File: config.mk
export PLATFORM = asap7
export DESIGN_NAME = multi_trigger_edge_ctrl
export DESIGN_NICKNAME = d
export VERILOG_FILES = /design/src/rtl/multi_trigger_edge_ctrl.sv
export SDC_FILE = /design/constraint.sdc
export NUM_CORES = 1
export LEC_CHECK = 0
export BUFFER_PORTS_ARGS = -buffer_cell BUFx2_ASAP7_75t_R
export CORE_ASPECT_RATIO = 2
export CORE_MARGIN = 2
export CORE_UTILIZATION = 62
export CORNER = TC
export CTS_BUF_LIST = BUFx8_ASAP7_75t_R BUFx16f_ASAP7_75t_R
export DETAILED_ROUTE_END_ITERATION = 12
export PLACE_DENSITY_LB_ADDON = 0.08
export SLEW_MARGIN = 20
export SYNTH_ARGS = -nofsm -noshare
export SYNTH_HDL_FRONTEND = slang
export SYNTH_SLANG_ARGS = --single-unit
File: constraint.sdc
# times in ps, capacitances in fF
create_clock -name Clock -period 420 [get_ports Clock]
set_clock_uncertainty 15 [all_clocks]
set_input_delay 21 -clock Clock [delete_from_list [all_inputs] [get_ports Clock]]
set_output_delay 21 -clock Clock [all_outputs]
set_load 5 [all_outputs]
File: src/rtl/multi_trigger_edge_ctrl.sv
// Multi-channel trigger conditioner: synchroniser, glitch filter,
// edge qualification, holdoff, and toggle/pulse output per channel.
module multi_trigger_edge_ctrl #(
  parameter int CH_NUM      = 4,
  parameter int SYNC_STAGES = 2,
  parameter int FILT_W      = 8,
  parameter int HOLD_W      = 16
) (
  input  logic                  Clock,
  input  logic                  Reset,
  input  logic [CH_NUM-1:0]     Trig_Ain,
  input  logic [CH_NUM-1:0]     NTrig_EN,
  input  logic [2*CH_NUM-1:0]   Edge_Mode,
  input  logic [CH_NUM-1:0]     Out_Mode,
  input  logic [FILT_W-1:0]     Filt_Len,
  input  logic [HOLD_W-1:0]     Holdoff_Len,
  output logic [CH_NUM-1:0]     Trig_Dout,
  output logic [CH_NUM-1:0]     Trig_Evt,
  output logic [CH_NUM-1:0]     Busy
);

  typedef enum logic {
    ARMED = 1'b0,
    HOLD  = 1'b1
  } state_t;

  for (genvar g = 0; g < CH_NUM; g++) begin : g_ch
    logic [SYNC_STAGES-1:0] sync_q;
    logic                   s_out;
    logic                   filt_q;
    logic [FILT_W-1:0]      fcnt_q;
    logic [HOLD_W-1:0]      hcnt_q;
    state_t                 state_q;
    logic                   dout_q;
    logic                   evt_q;
    logic                   busy_q;
    logic                   commit;
    logic                   evt;
    logic                   accept;

    always_ff @(posedge Clock or posedge Reset) begin
      if (Reset) begin
        sync_q <= '0;
      end else begin
        sync_q <= {sync_q[SYNC_STAGES-2:0], Trig_Ain[g]};
      end
    end

    assign s_out = sync_q[SYNC_STAGES-1];

    // >= keeps the counter from running away if Filt_Len shrinks live
    assign commit = (s_out != filt_q) && (fcnt_q >= Filt_Len);
    assign evt    = commit &&
                    (s_out ? Edge_Mode[2*g] : Edge_Mode[2*g+1]);
    assign accept = evt && (state_q == ARMED);

    always_ff @(posedge Clock or posedge Reset) begin
      if (Reset) begin
        filt_q <= 1'b0;
        fcnt_q <= '0;
      end else if (!NTrig_EN[g]) begin
        filt_q <= 1'b0;
        fcnt_q <= '0;
      end else if (s_out == filt_q) begin
        fcnt_q <= '0;
      end else if (commit) begin
        filt_q <= s_out;
        fcnt_q <= '0;
      end else begin
        fcnt_q <= fcnt_q + FILT_W'(1);
      end
    end

    always_ff @(posedge Clock or posedge Reset) begin
      if (Reset) begin
        state_q <= ARMED;
        hcnt_q  <= '0;
        dout_q  <= 1'b0;
        evt_q   <= 1'b0;
        busy_q  <= 1'b0;
      end else if (!NTrig_EN[g]) begin
        state_q <= ARMED;
        hcnt_q  <= '0;
        dout_q  <= 1'b0;
        evt_q   <= 1'b0;
        busy_q  <= 1'b0;
      end else begin
        evt_q  <= accept;
        dout_q <= Out_Mode[g] ? accept : (dout_q ^ accept);
        unique case (state_q)
          ARMED: begin
            if (accept && (Holdoff_Len != '0)) begin
              hcnt_q  <= Holdoff_Len;
              state_q <= HOLD;
              busy_q  <= 1'b1;
            end
          end
          HOLD: begin
            if (hcnt_q <= HOLD_W'(1)) begin
              hcnt_q  <= '0;
              state_q <= ARMED;
              busy_q  <= 1'b0;
            end else begin
              hcnt_q <= hcnt_q - HOLD_W'(1);
            end
          end
        endcase
      end
    end

    assign Trig_Dout[g] = dout_q;
    assign Trig_Evt[g]  = evt_q;
    assign Busy[g]      = busy_q;
  end

endmodule

# After elaboration in Yosys (flattened, before gate mapping)
# Index checks and enable logic that the tools add are counted.
[word_totals]
register_bits = 124
elab_cells = 193
out_inout_bits = 12
inputBits = 46
[op_classes]
addsub = 8
n_mux = 88
reduce_logical = 25
eq_ne = 24
bitwise = 8
magnitude_cmp = 8
[op_table]
columns = ["cell", "n"]
rows = [
  ["2-to-1 mux 16 bit", 12],
  ["case mux 16 bit (2 select lines)", 4],
  ["2-to-1 mux 8 bit", 12],
  ["less-or-equal comparator 16 x 1 -> 1 bit, second input constant", 4],
  ["subtractor 16 x 1 -> 16 bit, second input constant", 4],
  ["2-to-1 mux 1 bit", 52],
  ["adder 8 x 1 -> 8 bit, second input constant", 4],
  [">= comparator 8 bit", 4],
  ["inequality test 3 x 2 -> 1 bit, second input constant", 8],
  ["logical AND 1 bit", 16],
  ["case mux 1 bit (2 select lines)", 8],
  ["AND reduction 2 bit", 8],
  ["nonzero test 16 bit", 1],
  ["inequality test 2 x 1 -> 1 bit, second input constant", 4],
  ["inequality test 2 bit, second input constant", 4],
  ["== test 1 bit", 4],
  ["inequality test 1 bit", 4],
  ["inverter 1 bit", 4],
  ["XOR 1 bit", 4],
]

# Longest topological paths before layout
# Gate-level depths: netlist of the first run.
[logic_depth]
word_depth = 8
ltp_mapped = 8
ltp_nobuf = 6

# Worst setup path before layout of the first run
# No wires, ideal clock.
[synth_timing]
path_kind = "reg-to-reg"
startpoint = "register g_ch[1].fcnt_q[4]"
endpoint = "register g_ch[1].hcnt_q[9]"
setup_ps = 20.5
slack_ps = 85.1
path_buffers = 1
required_time_ps = 384.5
t_arrival_ps = 299.5
path_stages_with_launch = 8
period_less_slack_ps = 334.9
cell_sequence = "DFFASRHQNx1 XNOR2x1 OR5x1 AO21x1 OAI21x1 AO21x2 BUFx6f AO221x2"
[synth_via]
elab_chain_cells = 6
[synth_rtl]
columns = ["element", "line", "text"]
rows = [
  ["start: declaration", "31", "logic [FILT_W-1:0] fcnt_q;"],
  ["start signal: assignment", "70", "fcnt_q <= fcnt_q + FILT_W'(1);"],
  [">= comparator 8 bit", "52", "assign commit = (s_out != filt_q) && (fcnt_q >= Filt_Len);"],
  ["logical AND 1 bit", "52", ""],
  ["logical AND 1 bit", "53", "assign evt = commit &&"],
  ["logical AND 1 bit", "55", "assign accept = evt && (state_q == ARMED);"],
  ["logical AND 1 bit", "92", "if (accept && (Holdoff_Len != '0)) begin"],
  ["inequality test 3 x 2 -> 1 bit (no source line)", "-", ""],
  ["end signal: assignment", "93", "hcnt_q <= Holdoff_Len;"],
  ["end signal: assignment", "104", "hcnt_q <= hcnt_q - HOLD_W'(1);"],
  ["end: declaration", "32", "logic [HOLD_W-1:0] hcnt_q;"],
]
# Every way passes these cells.
# A chain may end at the register's enable or synchronous reset.

# Worst setup path in the final report of the first run
[layout_timing]
startpoint = "register g_ch[3].fcnt_q[4]"
endpoint = "register g_ch[3].dout_q"
[layout_via]
elab_chain_cells = 7
[layout_rtl]
columns = ["element", "line", "text"]
rows = [
  ["start: declaration", "31", ""],
  ["start signal: assignment", "70", ""],
  [">= comparator 8 bit (*)", "52", ""],
  ["logical AND 1 bit (*)", "52", ""],
  ["logical AND 1 bit (*)", "53", ""],
  ["logical AND 1 bit (*)", "55", ""],
  ["XOR 1 bit", "89", "dout_q <= Out_Mode[g] ? accept : (dout_q ^ accept);"],
  ["2-to-1 mux 1 bit (*)", "89", ""],
  ["2-to-1 mux 1 bit (*)", "81", "end else if (!NTrig_EN[g]) begin"],
  ["end signal: assignment", "89", ""],
  ["end: declaration", "34", "logic dout_q;"],
]
# Mark *: on every way between the ends. The rest lies on a longest branch, timed or not.

==> results summary, run 1 <==
The total of max-cap violations is 0. The count of unresolved DRC violations after routing is 0. The total of endpoints with negative setup slack in the final report came out at 0.

The chip height came out at approximately 24 um. The mean instance size in the synthesized netlist is 0.135 um^2. Broken down by cell family, the worst path's largest delay share belongs to compound AO/OA/AOI/OAI gates.

Summed over its instances, the top area cell type makes up 38.0% of the synthesized netlist area. The post-DP HPWL is just over 2000 um. After clock tree synthesis, the repair step resized 0 gates. No sink is reached through more buffers than the 2 on the longest clock path. STA classifies the critical path endpoint as a flip-flop. The root cell of the clock tree is BUFx8_ASAP7_75t_R. After layout, the worst setup slack is ~56 ps.

Leaving out fill and tap cells, the most frequent cell in the layout is BUFx2_ASAP7_75t_R. The register clock-pin slew on the reported worst setup and hold paths came out at ~12 ps. The area of the die came out at approximately 340 um^2. The net switching share of the total power came out at 30.9%. The floorplan core area came out at ~190 um^2. The total vias in the final route is around 10,000. The end of the critical path is g_ch[3].dout_q. The number of stages on the worst setup path came out at 9. The number of pins with negative max-slew slack in the final report is 0. TritonCTS built the clock tree. In this run the cell area of the synthesized design comes to between 100 and 150 um^2. 58 I/O pins were placed. The sequential element share of the synthesized area came out at between 30% and 40%. Traced cell by cell, the critical path runs through XNOR2x1 -> OR5x1 -> AO21x1 -> OAI21x1 -> BUFx3 -> OAI21x1 -> BUFx2 -> AOI21x1 -> BUFx2. The hold buffer count at CTS is 71. The maximum operating frequency came out at 2750 MHz. The endpoint identified for the worst register-to-register timing path is g_ch[3].dout_q. The cell count after synthesis came out at 913. The net total in the final layout came out at roughly 1,200. The slowest stage cell on the critical path is DFFASRHQNx1_ASAP7_75t_R. After the first detailed-routing iteration, the DRC count stood at 265.

The final cell utilization of the core came out at between 70% and 80%. The initial cell density of the core came out at between 60% and 70%. The path class of the tightest hold or removal check is in2async. By area the synthesized netlist is led by DFFASRHQNx1_ASAP7_75t_R (38%), AND3x1_ASAP7_75t_R (5.0%), AND2x2_ASAP7_75t_R (4.5%). In the synthesized netlist the dominant register cell turns out to be DFFASRHQNx1_ASAP7_75t_R. The worst hold slack across all endpoints came out at between 3 and 4 ps. The global-route usage over all layers came out at 10.7%. Compared with the post-synthesis result, the final layout area differs by 18.1%. The horizontal die dimension came out at about 14 um. Setup repair after global routing left no endpoint under its margin. The total overflow reported by the global router came out at 0. The number of sinks on the clock net is approximately 120. Across the VDD grid, the largest voltage drop is between 4 and 5 mV. The H-tree was split into 4 levels.

In this run the remaining antenna-violating nets after routing total 0. The library cells used most frequently in the layout, excluding fill and tap cells, are BUFx2_ASAP7_75t_R (130), DFFASRHQNx1_ASAP7_75t_R (124), TIEHIx1_ASAP7_75t_R (124). The async set-or-reset flop fraction in the synthesized netlist came out at 100%. The delay of the slowest cell on the worst path came out at roughly 78 ps. The number of hold violations in the final report came to 0.

The number of fillers in the final layout came out at between 1,000 and 1,500. The area used by multi-input combinational logic is 67.5 um^2. The number of warnings issued by yosys came out at 1.

The net switching power figure came out at approximately 0.26 mW. The final critical-path share of the clock period is about 87%. The detailed-route vias per instance is approximately 7.7.

The count of non-filler cells in the finished layout came out at between 1,000 and 1,500. The pre-antenna-repair detailed-routing pass consisted of 4 iterations. The sum of negative setup slack came out at 0 ps. The static leakage power is about 110 nW. Measured in cells, the most critical reg-to-reg path has a length of 9. The data required time at the worst endpoint came out at about 460 ps. The wire length per cell after detailed routing is about 2.3 um. Subtracting the final worst setup slack from the clock period gives 364 ps.

In this run, placement finished with an instance count of 1,198. The floorplan has 73 rows. At the placement stage, the worst setup path has a slack of between 60 and 70 ps.

The overall power consumption came out at roughly 0.83 mW. The slew at the pin closest to its max-slew limit came out at 176 ps. The combined flip-flop and latch cell area is about 47 um^2. The count of buffer and inverter cells on the critical path is 3. The normalized max-slew margin came out at between 40% and 50%. The pin count of the biggest net entering global routing came out at 59.

The number of global-route vias before repair came out at a little over 9,000. The final weighted congestion of routability-driven global placement is 0.611. Per report_power, the combinational group accounts for between 15 and 20% of the total. The flow ran to the end, and the final reports show no timing, DRC or antenna violations. The sequential share of power came out at 28.8%. By startpoint and endpoint, the worst setup path is classified as reg2reg. After detailed routing, the total wire length is between 2000 and 3000 um. The power per standard cell area came out at around 5700 mW/mm^2.

The cell type with the largest total area after synthesis is DFFASRHQNx1_ASAP7_75t_R. The critical path startpoint is g_ch[3].fcnt_q[4]. The nature of the critical path startpoint is a flip-flop. The number of buffers created by CTS is 17. The final design area excluding fillers is about 150 um^2.

Buffers added to address setup during post-CTS repair amount to 0. The clock latency on the worst-skew pair came out at between 80 and 90 ps. The antenna cell count came out at 0. The cell area after placement came out at around 130 um^2. The critical register-to-register path startpoint is g_ch[3].fcnt_q[4]. The reg2reg setup slack is about 56 ps. After synthesis, the netlist uses 44 different library cells.

The internal power of the cells totals 0.575 mW. Counting flops and latches in the post-synthesis netlist gives between 100 and 150. The highest fanout seen on the critical path came out at 8. In the final layout, the share of cells above drive strength 1 is between 30 and 40%. The clock network accounts for a little under three fifths of the total power. The wire length of the first global-routing pass came out at between 4000 and 5000 um.

Buffers placed on the I/O ports in this run total between 50 and 60. The data arrival time of the critical path is ~410 ps.
## cells by family (layout without fill, tap and decap cells)
family	Yosys count	in the layout	synth area share, %
xor gates and xnor gates	28	28	3.76
buffers and inverters	156	277	7.39
other	1	124	0.0354
DFF	124	124	38.0
adders and majority gates	7	7	0.755
AOI/OAI and AO/OA	276	276	26.2
and+or+nand+nor	321	321	23.9
## worst reg2reg max path, delay by kind of cell (launching register included)
family	cells	stage delay, ps
compound gates	4	85
xor+xnor	1	31
flops	1	78
buf+inv	3	79
simple gates	1	56
## final cells by class
class                   instances  area share, %
clock inverters                13          0.619
multi-input cells             632           46.2
well taps                     146           2.92
clock buffers                  19           3.87
tie cells                     124           3.71
repair buffers                147           7.55
inverters                      98           2.95
flip-flops and latches        124           32.2
## how the worst min path moves through the flow
stage | startpoint | endpoint | slack (ps) | cells after the start
finish | Reset | g_ch[2].fcnt_q[3] | 3 | 4
global placement | Trig_Ain[3] | g_ch[3].sync_q[0] | 11 | 1
global route | Holdoff_Len[7] | g_ch[1].hcnt_q[7] | 0.9 | 4
floorplan | Trig_Ain[0] | g_ch[0].sync_q[0] | -4 | 0
detailed placement | Trig_Ain[0] | g_ch[0].sync_q[0] | 12 | 1
CTS | Holdoff_Len[15] | g_ch[3].hcnt_q[15] | 0.08 | 4
## state kept, by name, summed over array words and instances, names as in the netlist
signal,flops
g_ch.busy_q,4
g_ch.dout_q,4
g_ch.evt_q,4
g_ch.fcnt_q,32
g_ch.filt_q,4
g_ch.hcnt_q,64
g_ch.state_q,4
g_ch.sync_q,8
## Yosys cell counts (5+ instances only)
| cell type | number |
|---|---|
| AO21x1_ASAP7_75t_R | 60 |
| XNOR2x1_ASAP7_75t_R | 11 |
| XNOR2x2_ASAP7_75t_R | 5 |
| OA21x2_ASAP7_75t_R | 32 |
| OR3x1_ASAP7_75t_R | 30 |
| OA22x2_ASAP7_75t_R | 8 |
| OR2x2_ASAP7_75t_R | 25 |
| OA211x2_ASAP7_75t_R | 29 |
| AO211x2_ASAP7_75t_R | 7 |
| AO32x1_ASAP7_75t_R | 48 |
| AOI211x1_ASAP7_75t_R | 6 |
| BUFx6f_ASAP7_75t_R | 7 |
| NAND2x1_ASAP7_75t_R | 51 |
| AND4x1_ASAP7_75t_R | 19 |
| AND2x2_ASAP7_75t_R | 64 |
| AO221x1_ASAP7_75t_R | 9 |
| DFFASRHQNx1_ASAP7_75t_R | 124 |
| BUFx2_ASAP7_75t_R | 45 |
| INVx1_ASAP7_75t_R | 98 |
| OR4x1_ASAP7_75t_R | 19 |
| OAI21x1_ASAP7_75t_R | 40 |
| AND3x1_ASAP7_75t_R | 71 |
| AND5x1_ASAP7_75t_R | 10 |
| MAJx2_ASAP7_75t_R | 6 |
| AOI21x1_ASAP7_75t_R | 17 |
| AO22x1_ASAP7_75t_R | 7 |
| XOR2x2_ASAP7_75t_R | 12 |
| NOR2x1_ASAP7_75t_R | 20 |
| BUFx3_ASAP7_75t_R | 5 |
## power groups by stage
stage	clock network [mW]	logic [mW]	registers (mW)
finish	0.464	0.128	0.239
global route	0.482	0.133	0.240
CTS	0.467	0.126	0.239
detailed placement	0	0.114	0.243
global placement	0	0.114	0.243
floorplan	0	0.0952	0.241
## per-layer routing
layer  GRT usage, %  routed length (um)  share of wire [%]  up-vias
M5             3.58                 106                3.6        0
M2             19.8                 847                 28     5555
M4             2.47                 303                 10      100
M6                0                   0                  0        0
M1                -                   -                  -     3618
M3             25.3                1720                 58      752
M7                0                   0                  0        -
(Power assumes the default switching activity.)
==> inputs of run 2 (changes only) <==
--- a/config.mk
+++ b/config.mk
@@ -5,6 +5,7 @@
 export SDC_FILE = /design/constraint.sdc
 export NUM_CORES = 1
 export LEC_CHECK = 0
+export ABC_AREA = 1
 export BUFFER_PORTS_ARGS = -buffer_cell BUFx2_ASAP7_75t_R
 export CORE_ASPECT_RATIO = 2
 export CORE_MARGIN = 2
==> run 2 against run 1 <==
Final area up 3.7%. Die area up 1.6%. Cell count up 3.8%. Worst setup slack better by 12 ps. Via count down 12%. Combinational power up 71%. Total power up 14%. Sequential share of layout area down 1.1 points. Routed wire length down 12%. Non-clock buffer count up 20.
==> results summary, run 2 <==
The flow ran to the end, and the final reports show no timing, DRC or antenna violations. The synthesized instance count came out at 930 (+1.9%). The biggest area contributor in the post-synthesis netlist is DFFASRHQNx1_ASAP7_75t_R. The delay of the slowest cell on the worst path came out at 71 ps (-7 ps). The dominant cell by count in the synthesized netlist is INVx1_ASAP7_75t_R. The cell that appears most often on the critical path is AOI21x1_ASAP7_75t_R.

The initial cell density of the core came out at 63.3% (-0.22 points). The antenna cell count is 0 (unchanged). The shortest clock period the worst path allows after layout is 351 ps (-12.5 ps).

The power per standard cell area came to 6250 mW/mm^2 (+9.6%). The commonest non-fill, non-tap cell in the layout is BUFx2_ASAP7_75t_R. TritonCTS built the clock tree. The detailed-route vias per instance was 6.51 (-15%).

The tightest min-delay check is of the in2async type. The area growth from synthesis to layout is 19.9%. The final weighted congestion of routability-driven global placement came to 0.567 (-7.2%). The combined area of all synthesized cells is 126 um^2 (+2.1%). The critical path goes through XOR2x2 -> NAND2x1 -> INVx1 -> AOI21x1 -> AOI21x1 -> AOI21x1 -> BUFx10 -> NAND2x1 -> OAI21x1.

The largest registers in the layout are g_ch.hcnt_q (64), g_ch.fcnt_q (32), g_ch.sync_q (8). The post-DP HPWL is 1800 um (-13%). The reg2reg setup slack came to 69 ps (+12 ps).

The total of endpoints with negative setup slack in the final report came out at 0 (unchanged). The mean instance size in the synthesized netlist was 0.136 um^2 (+0.26%). The sequential element share of the synthesized area is 37.2% (-0.79 points).

Among all flip-flop cells after synthesis, the most frequent one is DFFASRHQNx1_ASAP7_75t_R. The critical path starts at g_ch[2].fcnt_q[7]. The clock latency on the worst-skew pair is 81 ps (about the same). The post-CTS repair timing setup buffer count came out at 0 (unchanged). Counting instances in the post-synthesis netlist gives the leading cell types as INVx1_ASAP7_75t_R (143), DFFASRHQNx1_ASAP7_75t_R (124), NAND2x1_ASAP7_75t_R (120), NOR2x1_ASAP7_75t_R (87), OAI21x1_ASAP7_75t_R (83). The endpoint identified for the worst register-to-register timing path is g_ch[2].hcnt_q[5]. The net switching power figure came to 0.308 mW (+20%).

The area used by multi-input combinational logic is 69.2 um^2 (+2.5%). The combined flip-flop and latch cell area is 47.0 um^2 (unchanged). The number of placement rows came out at 74 (+1.4%). The total overflow reported by the global router is 0 (unchanged). The final design area excluding fillers came out at 151 um^2 (+3.7%). Ranked by flip-flop count, first place goes to g_ch.hcnt_q. The fraction of post-synthesis cell area in the top cell type by area is 37.2% (-0.79 points). The number of stages on the worst setup path is 9 (unchanged).

The depth of the worst register-to-register path was 9 (unchanged). The end of the critical path is g_ch[2].hcnt_q[5]. The final cell utilization of the core came out at 75.9% (+0.89 points).

The detailed-router iteration count before antenna repair is 4 (unchanged). The number of resized instances in the post-cts repair step is 0 (unchanged). The async set-or-reset flop fraction in the synthesized netlist is 100% (unchanged). The I/O pin total came out at 58 (unchanged). The combinational power share is 23.2% (+7.8 points).

The total of max-cap violations came out at 0 (unchanged). The data required time at the worst endpoint is 458 ps (-5 ps). The worst setup timing slack at the placement stage is 74.1 ps (+5.07 ps). The root cell of the clock tree is BUFx8_ASAP7_75t_R. The normalized max-slew margin came out at 35.4% (-9.5 points). The highest fanout seen on the critical path is 25 (+17). The sum of routed wire length over all layers is 2610 um (-12%). Setup repair after global routing left no endpoint under its margin. The number of fillers in the final layout came out at 1,010 (-4.4%). The floorplan core area is 200 um^2 (+2.5%). The data arrival time of the critical path is 389 ps (-17 ps). The flip-flop count of the largest register after layout came out at 64 (unchanged). The relative contribution of the clock network to total power came out at 48.8% (-7.0 points).

The area of the die is 341 um^2 (+1.6%). The global-route usage over all layers came out at 9.64% (-1.0 points). The worst supply voltage drop on vdd is 4.31 mV (+7.3%). The number of buffers created by CTS came out at 17 (unchanged). The horizontal die dimension came out at 14.1 um (+0.76%). The sum of negative setup slack came to 0 ps (unchanged). The net switching share of the total power came out at 32.5% (+1.6 points). The number of global-route vias before repair is 8,501 (-6.6%). Yosys attributes the largest share of cell area to DFFASRHQNx1_ASAP7_75t_R (37%), NAND2x1_ASAP7_75t_R (8.3%), OAI21x1_ASAP7_75t_R (7.7%). The final critical-path share of the clock period is 83.6% (-3.0 points). The number of warnings issued by yosys is 1 (unchanged).

The net total in the final layout came out at 1,238 (+4.0%). The maximum operating frequency came out at 2850 MHz (+3.6%). The cell area after placement came to 138 um^2 (+2.7%). The H-tree depth is 4 (unchanged). The routed wire length on M3 is 1430 um (-17%). The chip height was 24.2 um (+0.88%). The count of buffer and inverter cells on the critical path was 2 (-1). The design internal power came out at 0.638 mW (+11%). The number of flip-flops and latches in the synthesized netlist came to 124 (unchanged). The worst setup path is launched from a flip-flop. The library cells used most frequently in the layout, excluding fill and tap cells, are BUFx2_ASAP7_75t_R (155), INVx1_ASAP7_75t_R (146), DFFASRHQNx1_ASAP7_75t_R (124), TIEHIx1_ASAP7_75t_R (124), NAND2x1_ASAP7_75t_R (120). The detailed router's first-iteration violation count was 159 (-40%). The pin count of the biggest net entering global routing came to 66 (+12%). The slew at the pin closest to its max-slew limit is 207 ps (+30.4 ps). The number of hold violations in the final report came out at 0 (unchanged).

The post-detailed-route count of antenna-violating nets came to 0 (unchanged). In this run the critical register-to-register path is launched from g_ch[2].fcnt_q[7]. The wire length per cell after detailed routing was 1.93 um (-16%).

The register clock-pin slew on the reported worst setup and hold paths came out at 12 ps (about the same). The distinct cell type count after synthesis is 30 (-32%). The hold buffer count at CTS came out at 96 (+35%). The number of pins with negative max-slew slack in the final report is 0 (unchanged).

The buffer depth of the longest clock path came out at 2 (unchanged). The overall power consumption came out at 0.946 mW (+14%). The total vias in the final route is 8,801 (-12%). The static leakage power was 105 nW (-7.3%).

The wire length the detailed router placed on M2 is 819 um (-3.3%). The count of buffers inserted at the top-level ports came out at 57 (unchanged). The share of final-layout standard cells stronger than drive strength 1 is 27.2% (-5.8 points). The number of sinks on the clock net came out at 124 (unchanged). The slowest stage cell on the critical path is DFFASRHQNx1_ASAP7_75t_R. The count of unresolved DRC violations after routing came to 0 (unchanged). The wire length of the first global-routing pass was 4190 um (-9.9%). The sequential share of power is 28.0% (-0.8 points).

The detailed-routed wire length on M4 came out at 254 um (-16%). The family with the most delay on the worst path is compound AO/OA/AOI/OAI gates. STA classifies the critical path endpoint as a flip-flop. The critical path in this run is classified as reg2reg. The worst setup slack after layout is 68.9 ps (+12.5 ps).
-- run 2: changes by cell type after synthesis, moves of 43 or more --
cell | previous run | this run
AOI22x1_ASAP7_75t_R | 0 | 49
NAND2x1_ASAP7_75t_R | 51 | 120
INVx1_ASAP7_75t_R | 98 | 143
AND3x1_ASAP7_75t_R | 71 | 27
AO21x1_ASAP7_75t_R | 60 | 15
AO32x1_ASAP7_75t_R | 48 | 0
OAI21x1_ASAP7_75t_R | 40 | 83
NOR2x1_ASAP7_75t_R | 20 | 87
XOR2x2_ASAP7_75t_R | 12 | 60
-- run 2: power by group through the flow --
stage	clock, mW	sequential (mW)	combinational (mW)
2_1_floorplan	0	0.267	0.179
3_3_place_gp	0	0.268	0.201
3_5_place_dp	0	0.269	0.204
4_1_cts	0.465	0.265	0.218
5_1_grt	0.479	0.266	0.229
6_report	0.462	0.265	0.219
-- run 2: final cells by class --
type / instances / share of cell area [%]
flip-flops and latches: 124 / 31.0
tie cells: 124 / 3.58
repair buffers: 167 / 8.35
inverters: 145 / 4.23
clock buffers: 20 / 3.85
multi-input cells: 613 / 45.7
well taps: 148 / 2.85
clock inverters: 11 / 0.433
-- run 2: worst register-to-register path, delay by kind of cell, from the launching register on --
kind,cells,stage delay [ps]
AOI/OAI and AO/OA,4,100
xor gates and xnor gates,1,38
buffers and inverters,2,59
DFF,1,71
and+or+nand+nor,2,44
-- run 2: cell families after synthesis --
group / count (synthesis) / synth area share [%]
simple gates: 316 / 23.6
compound gates: 223 / 21.8
buf+inv: 192 / 7.97
flops: 124 / 37.2
xor+xnor: 72 / 9.14
fa+ha+maj: 2 / 0.208
other cells: 1 / 0.0346
-- run 2: routing by layer --
| layer | GRT usage (%) | up-vias | share of wire (%) |
|---|---|---|---|
| M7 | 0 | - | 0 |
| M6 | 0 | 0 | 0 |
| M5 | 3.48 | 2 | 4.1 |
| M4 | 2.86 | 66 | 9.7 |
| M3 | 21.1 | 449 | 55 |
| M2 | 19.2 | 4908 | 31 |
| M1 | - | 3376 | - |
-- run 2: stage by stage --
stage	instances	hold WS, ps
6_report	1352	0.856
3_5_place_dp	1223	11.5
3_3_place_gp	1223	11.5
2_1_floorplan	1053	-4.38
5_1_grt	1352	0.124
4_1_cts	1350	0.0656
-- run 2: worst min path at each step --
stage	slack (ps)	end
6_report	0.9	g_ch[0].busy_q
5_1_grt	0.1	g_ch[3].hcnt_q[5]
4_1_cts	0.07	g_ch[1].evt_q
3_5_place_dp	12	g_ch[0].sync_q[0]
3_3_place_gp	12	g_ch[0].sync_q[0]
2_1_floorplan	-4	g_ch[0].sync_q[0]
==> inputs of run 3 (changes only) <==
--- a/config.mk
+++ b/config.mk
@@ -9,7 +9,7 @@
 export BUFFER_PORTS_ARGS = -buffer_cell BUFx2_ASAP7_75t_R
 export CORE_ASPECT_RATIO = 2
 export CORE_MARGIN = 2
-export CORE_UTILIZATION = 62
+export CORE_UTILIZATION = 56
 export CORNER = TC
 export CTS_BUF_LIST = BUFx8_ASAP7_75t_R BUFx16f_ASAP7_75t_R
 export DETAILED_ROUTE_END_ITERATION = 12
==> constraint.sdc (replaced) <==
# times in ps, capacitances in fF
create_clock -name Clock -period 295 [get_ports Clock]
set_clock_uncertainty 15 [all_clocks]
set_input_delay 14.75 -clock Clock [delete_from_list [all_inputs] [get_ports Clock]]
set_output_delay 14.75 -clock Clock [all_outputs]
set_load 5 [all_outputs]
==> run 3 against run 2 <==
The flow now finishes with violations (setup timing). Global-route usage rose by 0.057 points. Core utilization rose by 0.31 points. First-iteration DRC count fell by 20%. Final area rose by 12%. Clock power rose by 44%. Total power rose by 49%. Worst setup slack got worse by 87 ps. Flip-flop and latch count did not move. Largest cell class unchanged. Sequential share of layout area fell by 3.2 points. Fmax rose by 12%. Non-clock buffer count rose by 153. Worst hold slack improved by 3.0 ps.
==> results summary, run 3 (same netlist as run 2, synthesis figures left out) <==
The power per standard cell area is 8350 mW/mm^2 (+34%). The final weighted congestion of routability-driven global placement came to 0.563 (-0.64%). The number of buffers created by CTS is 17 (unchanged). STA classifies the critical path endpoint as a flip-flop. The total of endpoints with negative setup slack in the final report came out at 63 (+63). The overall power consumption came out at 1.41 mW (+49%). The commonest non-fill, non-tap cell in the layout is BUFx2_ASAP7_75t_R.

The detailed-router iteration count before antenna repair is 4 (unchanged). The sum of routed wire length over all layers came out at 2920 um (+12%). The highest fanout seen on the critical path is 8 (-68%). In the final layout, the registers with the most flip-flops are g_ch.hcnt_q (64), g_ch.fcnt_q (32), g_ch.sync_q (8). The combinational power share is 26.7% (+3.5 points).

The total vias in the final route is 9,607 (+9.2%). The net switching share of the total power is 33.3% (+0.71 points). The category of the most critical setup path is reg2reg. Setup repair after global routing could not meet its margin everywhere. The endpoint of the worst hold path is g_ch[3].evt_q. The shortest clock period the worst path allows after layout came out at 313 ps (-37.8 ps).

The checks that failed: setup timing. In this run the critical register-to-register path is captured at g_ch[0].hcnt_q[15]. The pin count of the biggest net entering global routing is 34 (-48%). The reg2reg setup slack came out at -18 ps (-87 ps). The static leakage power is 135 nW (+28%). The final critical-path share of the clock period came out at 106% (+23 points). The worst hold path cell count is 6. The worst setup slack after layout came out at -18.3 ps (-87.2 ps). The worst supply voltage drop on vdd came out at 7.75 mV (+80%). The horizontal die dimension came out at 14.6 um (+3.7%). The number of global-route vias before repair is 9,122 (+7.3%). TritonCTS built the clock tree. The flip-flop count of the largest register after layout came to 64 (unchanged). The share of final-layout standard cells stronger than drive strength 1 is 38.6% (+11 points). The final design area excluding fillers came out at 169 um^2 (+12%).

The wire length of the first global-routing pass came out at 4580 um (+9.4%). The slew at the pin closest to its max-slew limit was 165 ps (-42.1 ps). The I/O pin total is 58 (unchanged). The relative contribution of the clock network to total power is 47.0% (-1.8 points). The antenna cell count is 0 (unchanged). The most critical setup path has its startpoint at g_ch[0].fcnt_q[5]. The depth of the worst register-to-register path was 9 (unchanged). The sequential share of power came to 26.3% (-1.7 points). The maximum operating frequency came to 3190 MHz (+12%). The area of the die came out at 369 um^2 (+8.3%). The count of buffers inserted at the top-level ports was 57 (unchanged). The launch point of the worst hold path is Edge_Mode[7]. The count of unresolved DRC violations after routing came out at 0 (unchanged). The buffer depth of the longest clock path came to 2 (unchanged). The global-route usage over all layers came to 9.69% (+0.057 points). The total of max-cap violations is 0 (unchanged). The normalized max-slew margin came to 48.5% (+13 points). The initial cell density of the core came to 56.9% (-6.3 points). The wire length per cell after detailed routing is 1.93 um (-0.19%).

The total overflow reported by the global router is 0 (unchanged). The data arrival time of the critical path came to 353 ps (-36 ps). The worst hold path class is in2reg. The post-detailed-route count of antenna-violating nets came to 0 (unchanged). The worst register-to-register path begins at g_ch[0].fcnt_q[5]. The post-DP HPWL is 2040 um (+13%). The net switching power figure is 0.469 mW (+52%). The clock latency on the worst-skew pair is 82 ps (about the same). Clock tree synthesis selected as its root buffer the cell BUFx8_ASAP7_75t_R. The number of hold violations in the final report is 0 (unchanged). The layout-stage area growth over the synthesis result came out at 33.8%. The run finished, with violations left.

The data required time at the worst endpoint came out at 335 ps (-124 ps). The floorplan core area was 222 um^2 (+11%). The chip height came out at 25.2 um (+4.4%). The number of sinks on the clock net is 124 (unchanged). The nature of the critical path startpoint is a flip-flop. The register with the most flip-flops in the final layout is g_ch.hcnt_q. In the layout the commonest cells are BUFx2_ASAP7_75t_R (152), BUFx3_ASAP7_75t_R (141), INVx1_ASAP7_75t_R (140).

The number of placement rows came out at 78 (+5.4%). The detailed-route vias per instance is 6.35 (-2.5%). The design internal power is 0.942 mW (+48%). The number of pins with negative max-slew slack in the final report is 0 (unchanged). The register clock-pin slew on the reported worst setup and hold paths is 12 ps (about the same). The cell area after placement was 151 um^2 (+9.6%). The net total in the final layout came to 1,391 (+12%). The H-tree depth is 4 (unchanged). The detailed router's first-iteration violation count is 127 (-20%).
## run 3: critical path, stage by stage, from the launching register on
cell and delay, ps:
DFFASRHQNx1_ASAP7_75t_R 70, BUFx3_ASAP7_75t_R 29, AOI22x1_ASAP7_75t_R 15, NAND2x1_ASAP7_75t_R 12, NOR2x1_ASAP7_75t_R 13, OAI21x1_ASAP7_75t_R 17
AOI21x1_ASAP7_75t_R 20, AOI21x1_ASAP7_75t_R 28, BUFx4_ASAP7_75t_R 50, OAI21x1_ASAP7_75t_R 18
## run 3: layout make-up
cell class / instances / area [um^2]
Clock buffer: 19 / 5.66
Tie cell: 124 / 5.42
Clock inverter: 13 / 0.904
Inverter: 145 / 6.46
Multi-Input combinational cell: 613 / 71.5
Sequential cell: 124 / 47.0
Fill cell: 1109 / 52.8
Timing Repair Buffer: 320 / 27.5
Tap cell: 156 / 4.55
## run 3: worst max path at each step
stage	to	slack (ps)	cells after the start
finish	g_ch[0].hcnt_q[15]	-18	9
global route	g_ch[0].hcnt_q[3]	-24	10
CTS	g_ch[3].hcnt_q[4]	-16	10
detailed placement	g_ch[0].fcnt_q[5]	-14	9
global placement	g_ch[0].fcnt_q[0]	-9	9
floorplan	g_ch[0].hcnt_q[10]	-17	10
## run 3: power by group through the flow
stage / registers [mW] / logic [mW] / clock network [mW]
6_report: 0.371 / 0.377 / 0.663
2_1_floorplan: 0.380 / 0.265 / 0
4_1_cts: 0.371 / 0.369 / 0.667
5_1_grt: 0.372 / 0.394 / 0.685
3_3_place_gp: 0.376 / 0.338 / 0
3_5_place_dp: 0.377 / 0.343 / 0
## run 3: metal layers
layer | wire, um | GRT usage, %
M2 | 924 | 19.9
M3 | 1630 | 21.9
M4 | 302 | 2.87
M5 | 60 | 2.10
M6 | 0 | 0
M7 | 0 | 0
## run 3: repair_timing
item,in CTS,in global routing
hold endpoints to repair,150,0
gates cloned,4,4
endpoints found under the setup margin,52,88
setup buffers,9,10
hold buffers,96,0
pin swaps,11,29
gates resized for setup,17,33
## run 3: through the flow
stage / TNS (ps) / setup WS (ps) / util [%] / std cells / hold WS [ps]
5_1_grt: -1134 / -24.3 / 76.2 / 1514 / 2.42
2_1_floorplan: -232 / -16.8 / - / 1053 / -10.6
6_report: -527 / -18.3 / 76.2 / 1514 / 3.90
3_5_place_dp: -316 / -13.9 / 68.1 / 1359 / 5.31
4_1_cts: -403 / -16.3 / 75.0 / 1500 / 0.511
3_3_place_gp: -140 / -8.78 / 68.1 / 1359 / 5.30
